$ cat src/rtl/multdiv_unit_pkg.sv
// Shared definitions for the multiply/divide unit: op and state encodings and the default width.
// The control unit reuses the op encodings when decoding funct 0x18..0x1B.
package multdiv_unit_pkg;

  localparam int WIDTH_DEF = 32;

  typedef enum logic [1:0] {
    OP_MULT  = 2'b00,
    OP_MULTU = 2'b01,
    OP_DIV   = 2'b10,
    OP_DIVU  = 2'b11
  } op_e;

  typedef enum logic [1:0] {
    S_IDLE   = 2'b00,
    S_RUN    = 2'b01,
    S_FINISH = 2'b10
  } state_e;

  function automatic logic op_is_div(input op_e op);
    return op[1];
  endfunction

  function automatic logic op_is_signed(input op_e op);
    return ~op[0];
  endfunction

endpackage

$ cat src/rtl/multdiv_step.sv
// One radix-2 iteration: shift-add for multiply, restoring shift-subtract for divide.
// Returns the next accumulator/remainder and the bit that shifts into the Q register.
module multdiv_step #(
  parameter int WIDTH = 32
) (
  input  logic             i_div,
  input  logic [WIDTH-1:0] i_acc,
  input  logic             i_bit,
  input  logic [WIDTH-1:0] i_opd,
  output logic [WIDTH-1:0] o_acc,
  output logic             o_bit
);

  logic [WIDTH:0] w_add;
  logic [WIDTH:0] w_shl;
  logic [WIDTH:0] w_diff;

  assign w_add  = {1'b0, i_acc} + (i_bit ? {1'b0, i_opd} : '0);
  assign w_shl  = {i_acc, i_bit};
  assign w_diff = w_shl - {1'b0, i_opd};

  // Divide: a set MSB on the difference is a borrow, so keep the shifted remainder.
  always_comb begin
    if (i_div) begin
      o_bit = ~w_diff[WIDTH];
      o_acc = w_diff[WIDTH] ? w_shl[WIDTH-1:0] : w_diff[WIDTH-1:0];
    end else begin
      o_bit = w_add[0];
      o_acc = w_add[WIDTH:1];
    end
  end

endmodule

$ cat src/rtl/multdiv_unit.sv
// Iterative MULT/MULTU/DIV/DIVU unit holding the architectural HI/LO registers.
// Operates on magnitudes for WIDTH cycles, then applies sign correction in FINISH.
module multdiv_unit
  import multdiv_unit_pkg::*;
#(
  parameter int WIDTH = WIDTH_DEF,
  parameter int CNT_W = 5
) (
  input  logic             clk,
  input  logic             reset,
  input  logic             start,
  input  logic [1:0]       op,
  input  logic [WIDTH-1:0] srca,
  input  logic [WIDTH-1:0] srcb,
  input  logic             hi_we,
  input  logic             lo_we,
  input  logic [WIDTH-1:0] wdata,
  output logic             busy,
  output logic             done,
  output logic [WIDTH-1:0] hi,
  output logic [WIDTH-1:0] lo
);

  state_e           r_state;
  logic             r_div;
  logic             r_neg_q;
  logic             r_neg_r;
  logic             r_divz;
  logic [CNT_W-1:0] r_cnt;
  logic [WIDTH-1:0] r_opd;
  logic [WIDTH-1:0] r_acc;
  logic [WIDTH-1:0] r_q;
  logic [WIDTH-1:0] r_hi;
  logic [WIDTH-1:0] r_lo;
  logic             r_done;

  op_e                w_op;
  logic               w_sa;
  logic               w_sb;
  logic [WIDTH-1:0]   w_mag_a;
  logic [WIDTH-1:0]   w_mag_b;
  logic [WIDTH-1:0]   w_step_acc;
  logic               w_step_bit;
  logic               w_step_in;
  logic [2*WIDTH-1:0] w_prod;
  logic [2*WIDTH-1:0] w_prod_neg;

  assign w_op    = op_e'(op);
  assign w_sa    = op_is_signed(w_op) & srca[WIDTH-1];
  assign w_sb    = op_is_signed(w_op) & srcb[WIDTH-1];
  assign w_mag_a = w_sa ? -srca : srca;
  assign w_mag_b = w_sb ? -srcb : srcb;

  // Multiply consumes Q from the LSB end; divide feeds the remainder from the MSB end.
  assign w_step_in  = r_div ? r_q[WIDTH-1] : r_q[0];
  assign w_prod     = {r_acc, r_q};
  assign w_prod_neg = -w_prod;

  multdiv_step #(.WIDTH(WIDTH)) u_step (
    .i_div (r_div),
    .i_acc (r_acc),
    .i_bit (w_step_in),
    .i_opd (r_opd),
    .o_acc (w_step_acc),
    .o_bit (w_step_bit)
  );

  always_ff @(posedge clk) begin
    if (reset) begin
      r_state <= S_IDLE;
      r_div   <= 1'b0;
      r_neg_q <= 1'b0;
      r_neg_r <= 1'b0;
      r_divz  <= 1'b0;
      r_cnt   <= '0;
      r_opd   <= '0;
      r_acc   <= '0;
      r_q     <= '0;
      r_hi    <= '0;
      r_lo    <= '0;
      r_done  <= 1'b0;
    end else begin
      r_done <= 1'b0;
      case (r_state)
        S_IDLE: begin
          if (start) begin
            r_div   <= op_is_div(w_op);
            r_neg_q <= w_sa ^ w_sb;
            r_neg_r <= w_sa;
            r_divz  <= op_is_div(w_op) & (srcb == '0);
            r_q     <= w_mag_a;
            r_opd   <= w_mag_b;
            r_acc   <= '0;
            r_cnt   <= '0;
            r_state <= S_RUN;
          end else begin
            if (hi_we) r_hi <= wdata;
            if (lo_we) r_lo <= wdata;
          end
        end
        S_RUN: begin
          r_acc <= w_step_acc;
          r_q   <= r_div ? {r_q[WIDTH-2:0], w_step_bit} : {w_step_bit, r_q[WIDTH-1:1]};
          r_cnt <= r_cnt + 1'b1;
          if (r_cnt == CNT_W'(WIDTH - 1)) r_state <= S_FINISH;
        end
        S_FINISH: begin
          // Remainder follows the dividend's sign; a zero divisor forces an all-ones quotient.
          if (r_div) begin
            r_lo <= r_divz ? '1 : (r_neg_q ? -r_q : r_q);
            r_hi <= r_neg_r ? -r_acc : r_acc;
          end else begin
            {r_hi, r_lo} <= r_neg_q ? w_prod_neg : w_prod;
          end
          r_done  <= 1'b1;
          r_state <= S_IDLE;
        end
        default: r_state <= S_IDLE;
      endcase
    end
  end

  assign busy = (r_state != S_IDLE);
  assign done = r_done;
  assign hi   = r_hi;
  assign lo   = r_lo;

endmodule

$ cat config.mk
export PLATFORM = asap7
export DESIGN_NAME = multdiv_unit
export DESIGN_NICKNAME = d
export VERILOG_FILES = /design/src/rtl/multdiv_unit_pkg.sv /design/src/rtl/multdiv_step.sv /design/src/rtl/multdiv_unit.sv
export SDC_FILE = /design/constraint.sdc
export NUM_CORES = 1
export LEC_CHECK = 0
export BUFFER_PORTS_ARGS = -buffer_cell BUFx2_ASAP7_75t_R
export CAP_MARGIN = 5
export CORE_UTILIZATION = 35
export CORNER = TC
export DETAILED_ROUTE_END_ITERATION = 6
export GPL_TIMING_DRIVEN = 0
export RECOVER_POWER = 25
export SLEW_MARGIN = 20
export SYNTH_ARGS = -nofsm -noshare
export SYNTH_HDL_FRONTEND = slang
export SYNTH_HIERARCHICAL = 1
export SYNTH_MINIMUM_KEEP_SIZE = 0
export SYNTH_SLANG_ARGS = --single-unit
$ cat constraint.sdc
# times in ps, capacitances in fF
create_clock -name clk -period 1050 [get_ports clk]
set_input_delay 52.5 -clock clk [delete_from_list [all_inputs] [get_ports clk]]
set_output_delay 52.5 -clock clk [all_outputs]
set_load 2 [all_outputs]
==> results of run 1 <==
## tightest hold or removal path, stage by stage
cell     delay [ps]
BUFx2            16
XNOR2x2          22
AOI21x1           8
## routing by layer
metal / global-route usage, % / share of wire [%] / up-vias
M1: - / - / 8765
M2: 27.9 / 40 / 13500
M3: 21.0 / 45 / 1791
M4: 4.01 / 13 / 136
M5: 1.14 / 1.4 / 10
M6: 0 / 0.058 / 2
M7: 0 / 0.035 / -
## through the flow
step / util [%] / hold WS [ps] / power [uW] / std cells
after detailed placement: 37.9 / 65.6 / 587 / 2798
after global placement: 37.9 / 64.6 / 584 / 2798
after floorplan: - / 62.8 / 521 / 2373
after CTS: 38.9 / 1.59 / 811 / 2830
after global routing: 38.9 / 1.89 / 834 / 2830
final: 38.9 / 3.45 / 816 / 2830
## cell families (layout without fill, tap and decap cells)
kind of cell             count (synthesis)  in the layout  synth area share (%)
AO/OA/AOI/OAI                          761            761                  31.7
AND/OR/NAND/NOR                        747            747                  25.2
buffers and inverters                  415            614                  8.90
XOR/XNOR                               245            245                  14.4
flip-flops                             172            172                  18.2
adder cells (fa/ha/maj)                 33             33                  1.63
## registers in the layout, summed over array words and instances, names as in the netlist
register and flops:
hi 32, lo 32, r_acc 32, r_opd 32, r_q 32, r_cnt 5
r_state 2, done 1, r_div 1, r_divz 1, r_neg_q 1, r_neg_r 1
## path summary, 6_finish.rpt
| kind | end | slack, ps | depth (start not counted) |
|---|---|---|---|
| max | r_acc[31] | 89 | 25 |
| min | r_q[9] | 3 | 3 |
| min reg2reg | r_state[1] | 60 | 2 |
| max reg2reg | r_acc[31] | 89 | 25 |
## Yosys cell counts (12+ instances only)
cell type    n  area (sq um)
AND2x2     195          17.1
OR5x1       13          1.52
OAI21x1     41          4.78
OR2x2       69          6.04
BUFx2      167          12.2
XNOR2x2    192          30.8
AO22x1      12          1.57
AOI211x1    46          8.05
MAJx2       31          4.07
NOR2x1      34          2.97
AND5x1      27          3.15
XOR2x2      40          6.42
AND3x1      91          7.96
OA211x2    142          16.6
NAND2x1    132          11.5
OR4x1       22          2.25
XNOR2x1     13          2.27
DFFHQNx1   172          50.2
INVx1      222          9.71
AOI21x1     54          6.30
OA21x2     121          12.3
AO21x1     222          19.4
AND4x1      71          7.25
OR3x1       77          6.74
BUFx3       13          1.14
OA31x2      13          2.84
AO32x1      57          6.65
AO221x1     29          4.23
## cell type report
cell class | instances | area, sq um | area share [%]
multi-input combinational | 1786 | 200 | 66.2
sequential | 172 | 50.2 | 16.6
clock inverter | 8 | 1.24 | 0.410
inverter | 227 | 10.0 | 3.31
buffer | 188 | 14.4 | 4.78
timing repair buffer | 167 | 12.2 | 4.02
clock buffer | 24 | 6.66 | 2.20
tap | 258 | 7.52 | 2.49
## report_power, final
group	internal, uW	switching (uW)	total [uW]
clock network	138	91.3	229
logic	177	185	362
registers	213	11.4	224
total	528	288	816
==> qor.csv, run 1 <==
stage,metric,value,unit
setup_path,CP Class,reg2reg,
die,die height,30.0,um
synth,synth unique cells,44,
setup_path,Setup crit start,r_div,
setup_path,worst r2r src,r_div,
clocking,CTS Buf Count,17,
setup_path,Most common cell on crit path,BUFx2,
place,Placer Congestion,0.628,
global_route,first-pass GRT wire length,12400,um
layout,Layout Nets,2664,
synth,Syn Std Cell Area,275,sq um
power,Leak,0.288,uW
clocking,Post CTS Setup Buffer Count,0,
drt,Routed wire per std cell,3.05,um
setup_path,"critical path fanouts, max",10,
timing,Setup TNS,0,ps
synth,sequential-to-total area share from yosys stat,18.2,%
drt,drt pass-1 iters,4,
die,FP Rows,103,
layout,final-layout fill cell count,3868,
synth,commonest register cell after synthesis,DFFHQNx1,
timing,RSZ-0062 raised after global routing,false,
synth,Mean Syn Cell Area,0.116,sq um
clocking,clk root buf,BUFx8,
setup_path,WP buf/inv,10,
timing,fmax,1.04,GHz
place,Post-DP HPWL,7100,um
setup_path,crit-path leading delay family,buffers and inverters,
flow_run,Max Cap Viol,0,
drt,M3 routed WL,3900,um
timing,fin crit share,91.5,%
drt,routed via count,24200,
setup_path,WP data required,1117,ps
global_route,gr usage total,11.1,%
worst_hold_path,worst hold-check path type,in2reg,
setup_path,CP arrival,1028,ps
clocking,clk sink count,172,
setup_path,"slowest stage cell, crit path",DFFHQNx1,
setup_path,CP Launch Type,register,
die,area of the die,901,sq um
power,VDD IR max,1.80,mV
drt,vias per std cell,8.54,
synth,Gate Count Post-Synth,2373,
clocking,Max clock buf depth,2,
drt,length of routed wiring on M2,3460,um
global_route,vias in the first global route,20900,
timing,fin crit period,961,ps
clocking,post_cts resized,0,
clocking,Skew-Pair Late Insertion Delay,83,ps
place,Post-Place Cell Area,295,sq um
synth,Synthesized Nets,2478,
synth,"FF+latch count, synth",172,
clocking,htree depth,4,
timing,Worst slew margin,53.9,%
drt,1st-iter DRT viols,535,
layout,most frequent cells in the layout,"BUFx2 (335), INVx1 (222), AO21x1 (222)",
drt,WL final,8620,um
layout,share of layout cells above drive strength 1,47.5,%
die,core area,778,sq um
timing,slack of the critical path,88.8,ps
drt,Detail Route Antenna Nets,0,
synth,ys async rst share,0,%
setup_path,Critical Path End Type,register,
place,Buffers on Ports,167,
synth,YS warnings,33,
layout,# diodes,0,
global_route,largest net degree at the start of global routing,17,
die,Die Wd,30.0,um
die,I/O pin total,169,
status,status,"finished, final reports clean",
layout,"Design Area, Final",302,sq um
layout,Area growth syn-to-layout,10.0,%
setup_path,CP max stage delay,72,ps
place,DP Worst Slack,110,ps
timing,Max Clock Skew,6.70,ps
timing,Fin. Hold Viols,0,
timing,Least-Margin Pin Slew,147,ps
drt,M4 wire len,1130,um
clocking,Worst-path clk slew,16,ps
timing,Finish-stage setup viols,0,
drt,Residual DRC,0,
die,Starting Density,35.3,%
power,pwr dens,2700,nW/um^2
layout,"commonest non-fill, non-tap cell in the layout",BUFx2,
timing,final max-slew violation count,0,
clocking,CTS tree,built,
clocking,"Hold-fix buffers, CTS",0,
worst_hold_path,hold wc startpoint,srca[9],
global_route,total grt overflow,0,
No activity file was read; power rests on OpenSTA's default activity.
==> run 2: changes to the inputs <==
--- a/config.mk
+++ b/config.mk
@@ -11,7 +11,9 @@
 export CORNER = TC
 export DETAILED_ROUTE_END_ITERATION = 6
 export GPL_TIMING_DRIVEN = 0
+export PLACE_DENSITY = 0.58
 export RECOVER_POWER = 25
+export SKIP_CTS_REPAIR_TIMING = 1
 export SLEW_MARGIN = 20
 export SYNTH_ARGS = -nofsm -noshare
 export SYNTH_HDL_FRONTEND = slang
==> run 2 against run 1 <==
- power up 0.96%
- sequential share of layout area about the same
- fmax down 0.11%
- setup slack worse by 1.0 ps
- core utilization about the same
- global-route usage up 0.064 points
- register-to-register slack about the same
- final area about the same
- die area unchanged
- worst hold slack better by 0.59 ps
- critical endpoint unchanged
==> qor.csv, run 2 (synthesis gave the netlist of run 1 again) <==
stage,metric,value,unit
power,combinational share of power,43.9,%
die,Starting Density,35.3,%
place,Post-DP HPWL,7130,um
timing,Fin. Hold Viols,0,
clocking,Skew-Pair Late Insertion Delay,85,ps
power,Clk pwr share,28.9,%
clocking,clk root buf,BUFx8,
place,Placer Congestion,0.625,
worst_hold_path,worst hold-check path type,in2reg,
status,status,"finished, final reports clean",
setup_path,crit-path leading delay family,buffers and inverters,
layout,share of layout cells above drive strength 1,47.4,%
drt,Residual DRC,0,
flow_run,Max Cap Viol,0,
power,sequential share of power,27.3,%
setup_path,WP data required,1117,ps
drt,Detail Route Antenna Nets,0,
power,Sw Share,34.4,%
drt,length of routed wiring on M2,3540,um
setup_path,FF-to-FF End,r_acc[31],
layout,"commonest non-fill, non-tap cell in the layout",BUFx2,
timing,fin crit share,91.6,%
layout,most frequent cells in the layout,"BUFx2 (336), INVx1 (222), AO21x1 (222)",
setup_path,CP Class,reg2reg,
global_route,first-pass GRT wire length,12400,um
setup_path,Setup crit start,r_div,
timing,Worst slew margin,56.0,%
power,pwr dens,2720,nW/um^2
power,cell internal pwr,540,uW
timing,Finish-stage setup viols,0,
die,area of the die,901,sq um
timing,Setup TNS,0,ps
setup_path,critical path depth,25,
setup_path,"critical path fanouts, max",10,
drt,M3 routed WL,3930,um
global_route,largest net degree at the start of global routing,17,
drt,Routed wire per std cell,3.06,um
layout,final instance count without filler cells,2828,
die,die height,30.0,um
clocking,htree depth,4,
layout,"Design Area, Final",303,sq um
place,Post-Place Cell Area,295,sq um
timing,fin crit period,962,ps
clocking,CTS tree,built,
timing,Max Clock Skew,8.44,ps
global_route,total grt overflow,0,
layout,Layout Nets,2664,
die,core area,778,sq um
place,Buffers on Ports,167,
clocking,CTS Buf Count,17,
drt,routed via count,24000,
clocking,Worst-path clk slew,14,ps
drt,M4 wire len,1030,um
setup_path,"slowest stage cell, crit path",DFFHQNx1,
setup_path,CP Launch Type,register,
die,I/O pin total,169,
clocking,Max clock buf depth,2,
power,net switching power figure,283,uW
setup_path,CP arrival,1029,ps
die,Die Wd,30.0,um
timing,fmax,1.04,GHz
layout,# diodes,0,
die,FP Rows,103,
power,VDD IR max,1.84,mV
drt,drt pass-1 iters,4,
setup_path,Critical Path End Type,register,
place,DP Worst Slack,104,ps
timing,final max-slew violation count,0,
setup_path,Setup crit end,r_acc[31],
setup_path,worst r2r src,r_div,
setup_path,WP buf/inv,10,
setup_path,Most common cell on crit path,BUFx2,
drt,vias per std cell,8.49,
global_route,gr usage total,11.2,%
global_route,vias in the first global route,21000,
power,Leak,0.288,uW
place,Placed Cells,2798,
timing,RSZ-0062 raised after global routing,false,
layout,Area growth syn-to-layout,10.1,%
clocking,clk sink count,172,
setup_path,CP max stage delay,73,ps
drt,WL final,8660,um
setup_path,reg2reg setup slack,88,ps
drt,1st-iter DRT viols,541,
setup_path,worst r2r path cells,25,
timing,slack of the critical path,87.7,ps
timing,Least-Margin Pin Slew,141,ps
## run 2: changes by cell type in the layout (fill, tap and decap cells not counted), sizes merged
cell	before	now
INV	233	230
BUF	379	381
CKINVDC	2	1
## run 2: final cells by class
type	instances	area [sq um]
Clock buffer	26	7.35
Tap cell	258	7.52
Fill cell	3869	475
Sequential cell	172	50.2
Multi-Input combinational cell	1786	200
Inverter	227	10.0
Buffer	188	14.4
Clock inverter	4	0.612
Timing Repair Buffer	167	12.2
## run 2: per-layer routing
| metal | global-route usage, % | part of all wire (%) |
|---|---|---|
| M4 | 3.67 | 12 |
| M7 | 0 | 0 |
| M3 | 21.2 | 45 |
| M2 | 28.0 | 41 |
| M5 | 1.16 | 1.2 |
| M6 | 0.509 | 0.53 |
## run 2: worst min path at each step
| stage | startpoint | endpoint | slack [ps] | cells after the start |
|---|---|---|---|---|
| final | srca[9] | r_q[9] | 4 | 3 |
| after global routing | srca[9] | r_q[9] | 2 | 3 |
| after CTS | srcb[26] | r_opd[26] | 0.8 | 3 |
| after detailed placement | r_cnt[4] | r_state[1] | 65 | 2 |
| after global placement | r_cnt[4] | r_state[1] | 65 | 2 |
| after floorplan | r_cnt[4] | r_state[1] | 63 | 2 |
## run 2: worst reg2reg max path: stages (launching register included)
cell and delay (ps):
DFFHQNx1 73, INVx1 21, BUFx2 34, BUFx2 43
BUFx2 48, NAND2x1 18, OA21x2 23, BUFx2 31
BUFx3 40, BUFx3 41, BUFx2 48, BUFx2 45
BUFx2 51, NAND2x1 22, FAx1 57, OA211x2 45
AOI21x1 13, AO32x1 38, AO32x1 40, NAND2x1 20
AO21x1 33, AOI221x1 43, OAI21x1 32, AO221x1 34
AO32x1 29, AO32x1 26
## run 2: power by group through the flow
stage | Sequential [uW] | Combinational [uW] | Clock, uW
4_1_cts | 224 | 358 | 238
2_1_floorplan | 227 | 294 | 0
3_5_place_dp | 230 | 357 | 0
3_3_place_gp | 230 | 355 | 0
5_1_grt | 225 | 374 | 244
6_report | 224 | 361 | 238
## run 2: per-stage QoR
step	utilization [%]	hold slack, ps	total power [uW]
6_report	38.9	4.04	823
2_1_floorplan	-	62.8	521
3_5_place_dp	37.9	64.5	587
5_1_grt	38.9	1.64	842
3_3_place_gp	37.9	64.5	585
4_1_cts	38.9	0.797	820
==> run 3: changes to the inputs <==
--- a/config.mk
+++ b/config.mk
@@ -7,6 +7,7 @@
 export LEC_CHECK = 0
 export BUFFER_PORTS_ARGS = -buffer_cell BUFx2_ASAP7_75t_R
 export CAP_MARGIN = 5
+export CORE_ASPECT_RATIO = 2
 export CORE_UTILIZATION = 35
 export CORNER = TC
 export DETAILED_ROUTE_END_ITERATION = 6
==> constraint.sdc (replaced) <==
# times in ps, capacitances in fF
create_clock -name clk -period 1074 [get_ports clk]
set_input_delay 53.7 -clock clk [delete_from_list [all_inputs] [get_ports clk]]
set_output_delay 53.7 -clock clk [all_outputs]
set_load 2 [all_outputs]
==> run 3 against run 2 <==
- clock-buffer cell count fell by 6
- wire length rose by 8.5%
- die area rose by 0.75%
- non-clock buffer count rose by 1
- critical path type unchanged
- clock skew rose by 0.76 ps
- combinational power fell by 1%
==> qor.csv, run 3 (synthesis gave the netlist of run 1 again) <==
stage,metric,value,unit
drt,Residual DRC,0,
clocking,Skew-Pair Late Insertion Delay,85,ps
timing,fin crit share,92.1,%
status,status,"finished, final reports clean",
global_route,total grt overflow,0,
setup_path,worst r2r src,r_div,
die,core area,779,sq um
layout,share of layout cells above drive strength 1,47.5,%
drt,M3 routed WL,5530,um
die,Starting Density,35.3,%
setup_path,CP arrival,1055,ps
flow_run,Max Cap Viol,0,
setup_path,CP Class,reg2reg,
setup_path,WP data required,1140,ps
drt,Routed wire per std cell,3.28,um
timing,Fin. Hold Viols,0,
drt,M4 wire len,503,um
timing,final max-slew violation count,0,
clocking,htree depth,4,
timing,Worst slew margin,65.1,%
timing,Least-Margin Pin Slew,112,ps
layout,final-layout fill cell count,4042,
setup_path,Critical Path End Type,register,
timing,fin crit period,989,ps
place,Buffers on Ports,167,
power,VDD IR max,1.55,mV
drt,drt pass-1 iters,4,
die,FP Rows,146,
drt,WL final,9400,um
timing,Finish-stage setup viols,0,
global_route,largest net degree at the start of global routing,19,
layout,Area growth syn-to-layout,11.0,%
setup_path,"critical path fanouts, max",10,
layout,most frequent cells in the layout,"BUFx2 (335), INVx1 (222), AO21x1 (222)",
clocking,CTS tree,built,
die,Die Wd,21.8,um
setup_path,CP Launch Type,register,
worst_hold_path,Hold Path End,r_q[9],
drt,routed via count,23400,
clocking,CTS Buf Count,17,
timing,fmax,1.01,GHz
clocking,clk sink count,172,
layout,Layout Nets,2665,
setup_path,crit-path leading delay family,buffers and inverters,
timing,Setup TNS,0,ps
timing,RSZ-0062 raised after global routing,false,
worst_hold_path,hold wc startpoint,srca[9],
timing,Max Clock Skew,9.21,ps
worst_hold_path,worst hold-check path type,in2reg,
setup_path,FF-to-FF End,r_acc[31],
power,Leak,0.289,uW
global_route,gr usage total,12.0,%
clocking,Worst-path clk slew,16,ps
die,area of the die,908,sq um
clocking,Max clock buf depth,2,
global_route,vias in the first global route,21300,
drt,vias per std cell,8.17,
setup_path,worst r2r path cells,25,
layout,"commonest non-fill, non-tap cell in the layout",BUFx2,
global_route,first-pass GRT wire length,13200,um
die,die height,41.6,um
setup_path,reg2reg setup slack,85,ps
place,Placer Congestion,0.623,
setup_path,Most common cell on crit path,BUFx2,
setup_path,CP max stage delay,68,ps
timing,worst-case hold slack,2.18,ps
power,pwr dens,2660,nW/um^2
worst_hold_path,hold-critical path depth,3,
die,I/O pin total,169,
setup_path,WP buf/inv,10,
drt,length of routed wiring on M2,2600,um
place,Post-DP HPWL,7990,um
drt,1st-iter DRT viols,422,
clocking,clk root buf,BUFx8,
drt,Detail Route Antenna Nets,0,
layout,# diodes,0,
setup_path,"slowest stage cell, crit path",DFFHQNx1,
[run 3: how the worst max path moves through the flow]
stage	from	to	slack, ps	cells past startpoint
4_1_cts	r_div	r_acc[31]	93	25
6_report	r_div	r_acc[31]	85	25
3_3_place_gp	r_div	r_acc[31]	101	25
3_5_place_dp	r_div	r_acc[31]	97	25
5_1_grt	r_div	r_acc[31]	62	25
2_1_floorplan	r_div	r_acc[31]	292	25
[run 3: worst min-delay path, stage by stage]
cell	delay (ps)
BUFx2	15
XNOR2x2	23
AOI21x1	8
[run 3: report_power, final]
group	leakage, uW	internal (uW)	total (uW)	switching (uW)
clock	0.0122	137	238	100
sequential	0.0385	208	219	11.4
combinational	0.238	173	356	183
total	0.289	518	812	294
[run 3: cell type report]
cell class	count	area, sq um	share of cell area [%]
buffer	188	14.4	4.74
timing repair buffer	168	12.2	4.02
inverter	227	10.0	3.28
multi-input combinational	1786	200	65.7
clock inverter	12	3.00	0.985
sequential	172	50.2	16.4
clock buffer	20	6.39	2.09
tap	292	8.51	2.79
[run 3: layer usage]
layer	global-route usage, %	vias to the layer above	part of all wire (%)
M2	18.8	13000	28
M1	-	8761	-
M3	30.2	1371	59
M6	0	0	0
M7	0	-	0
M4	1.53	287	5.4
M5	6.51	2	8.1
[run 3: stage by stage]
| step | utilization [%] | std cells | instance area (sq um) | total power (uW) | worst slack [ps] |
|---|---|---|---|---|---|
| 2_1_floorplan | - | 2373 | 275 | 509 | 292 |
| 5_1_grt | 39.2 | 2865 | 305 | 829 | 62.3 |
| 6_report | 39.2 | 2865 | 305 | 812 | 84.9 |
| 4_1_cts | 39.1 | 2864 | 305 | 809 | 92.8 |
| 3_5_place_dp | 37.9 | 2832 | 296 | 577 | 96.9 |
| 3_3_place_gp | 37.9 | 2832 | 296 | 575 | 101 |
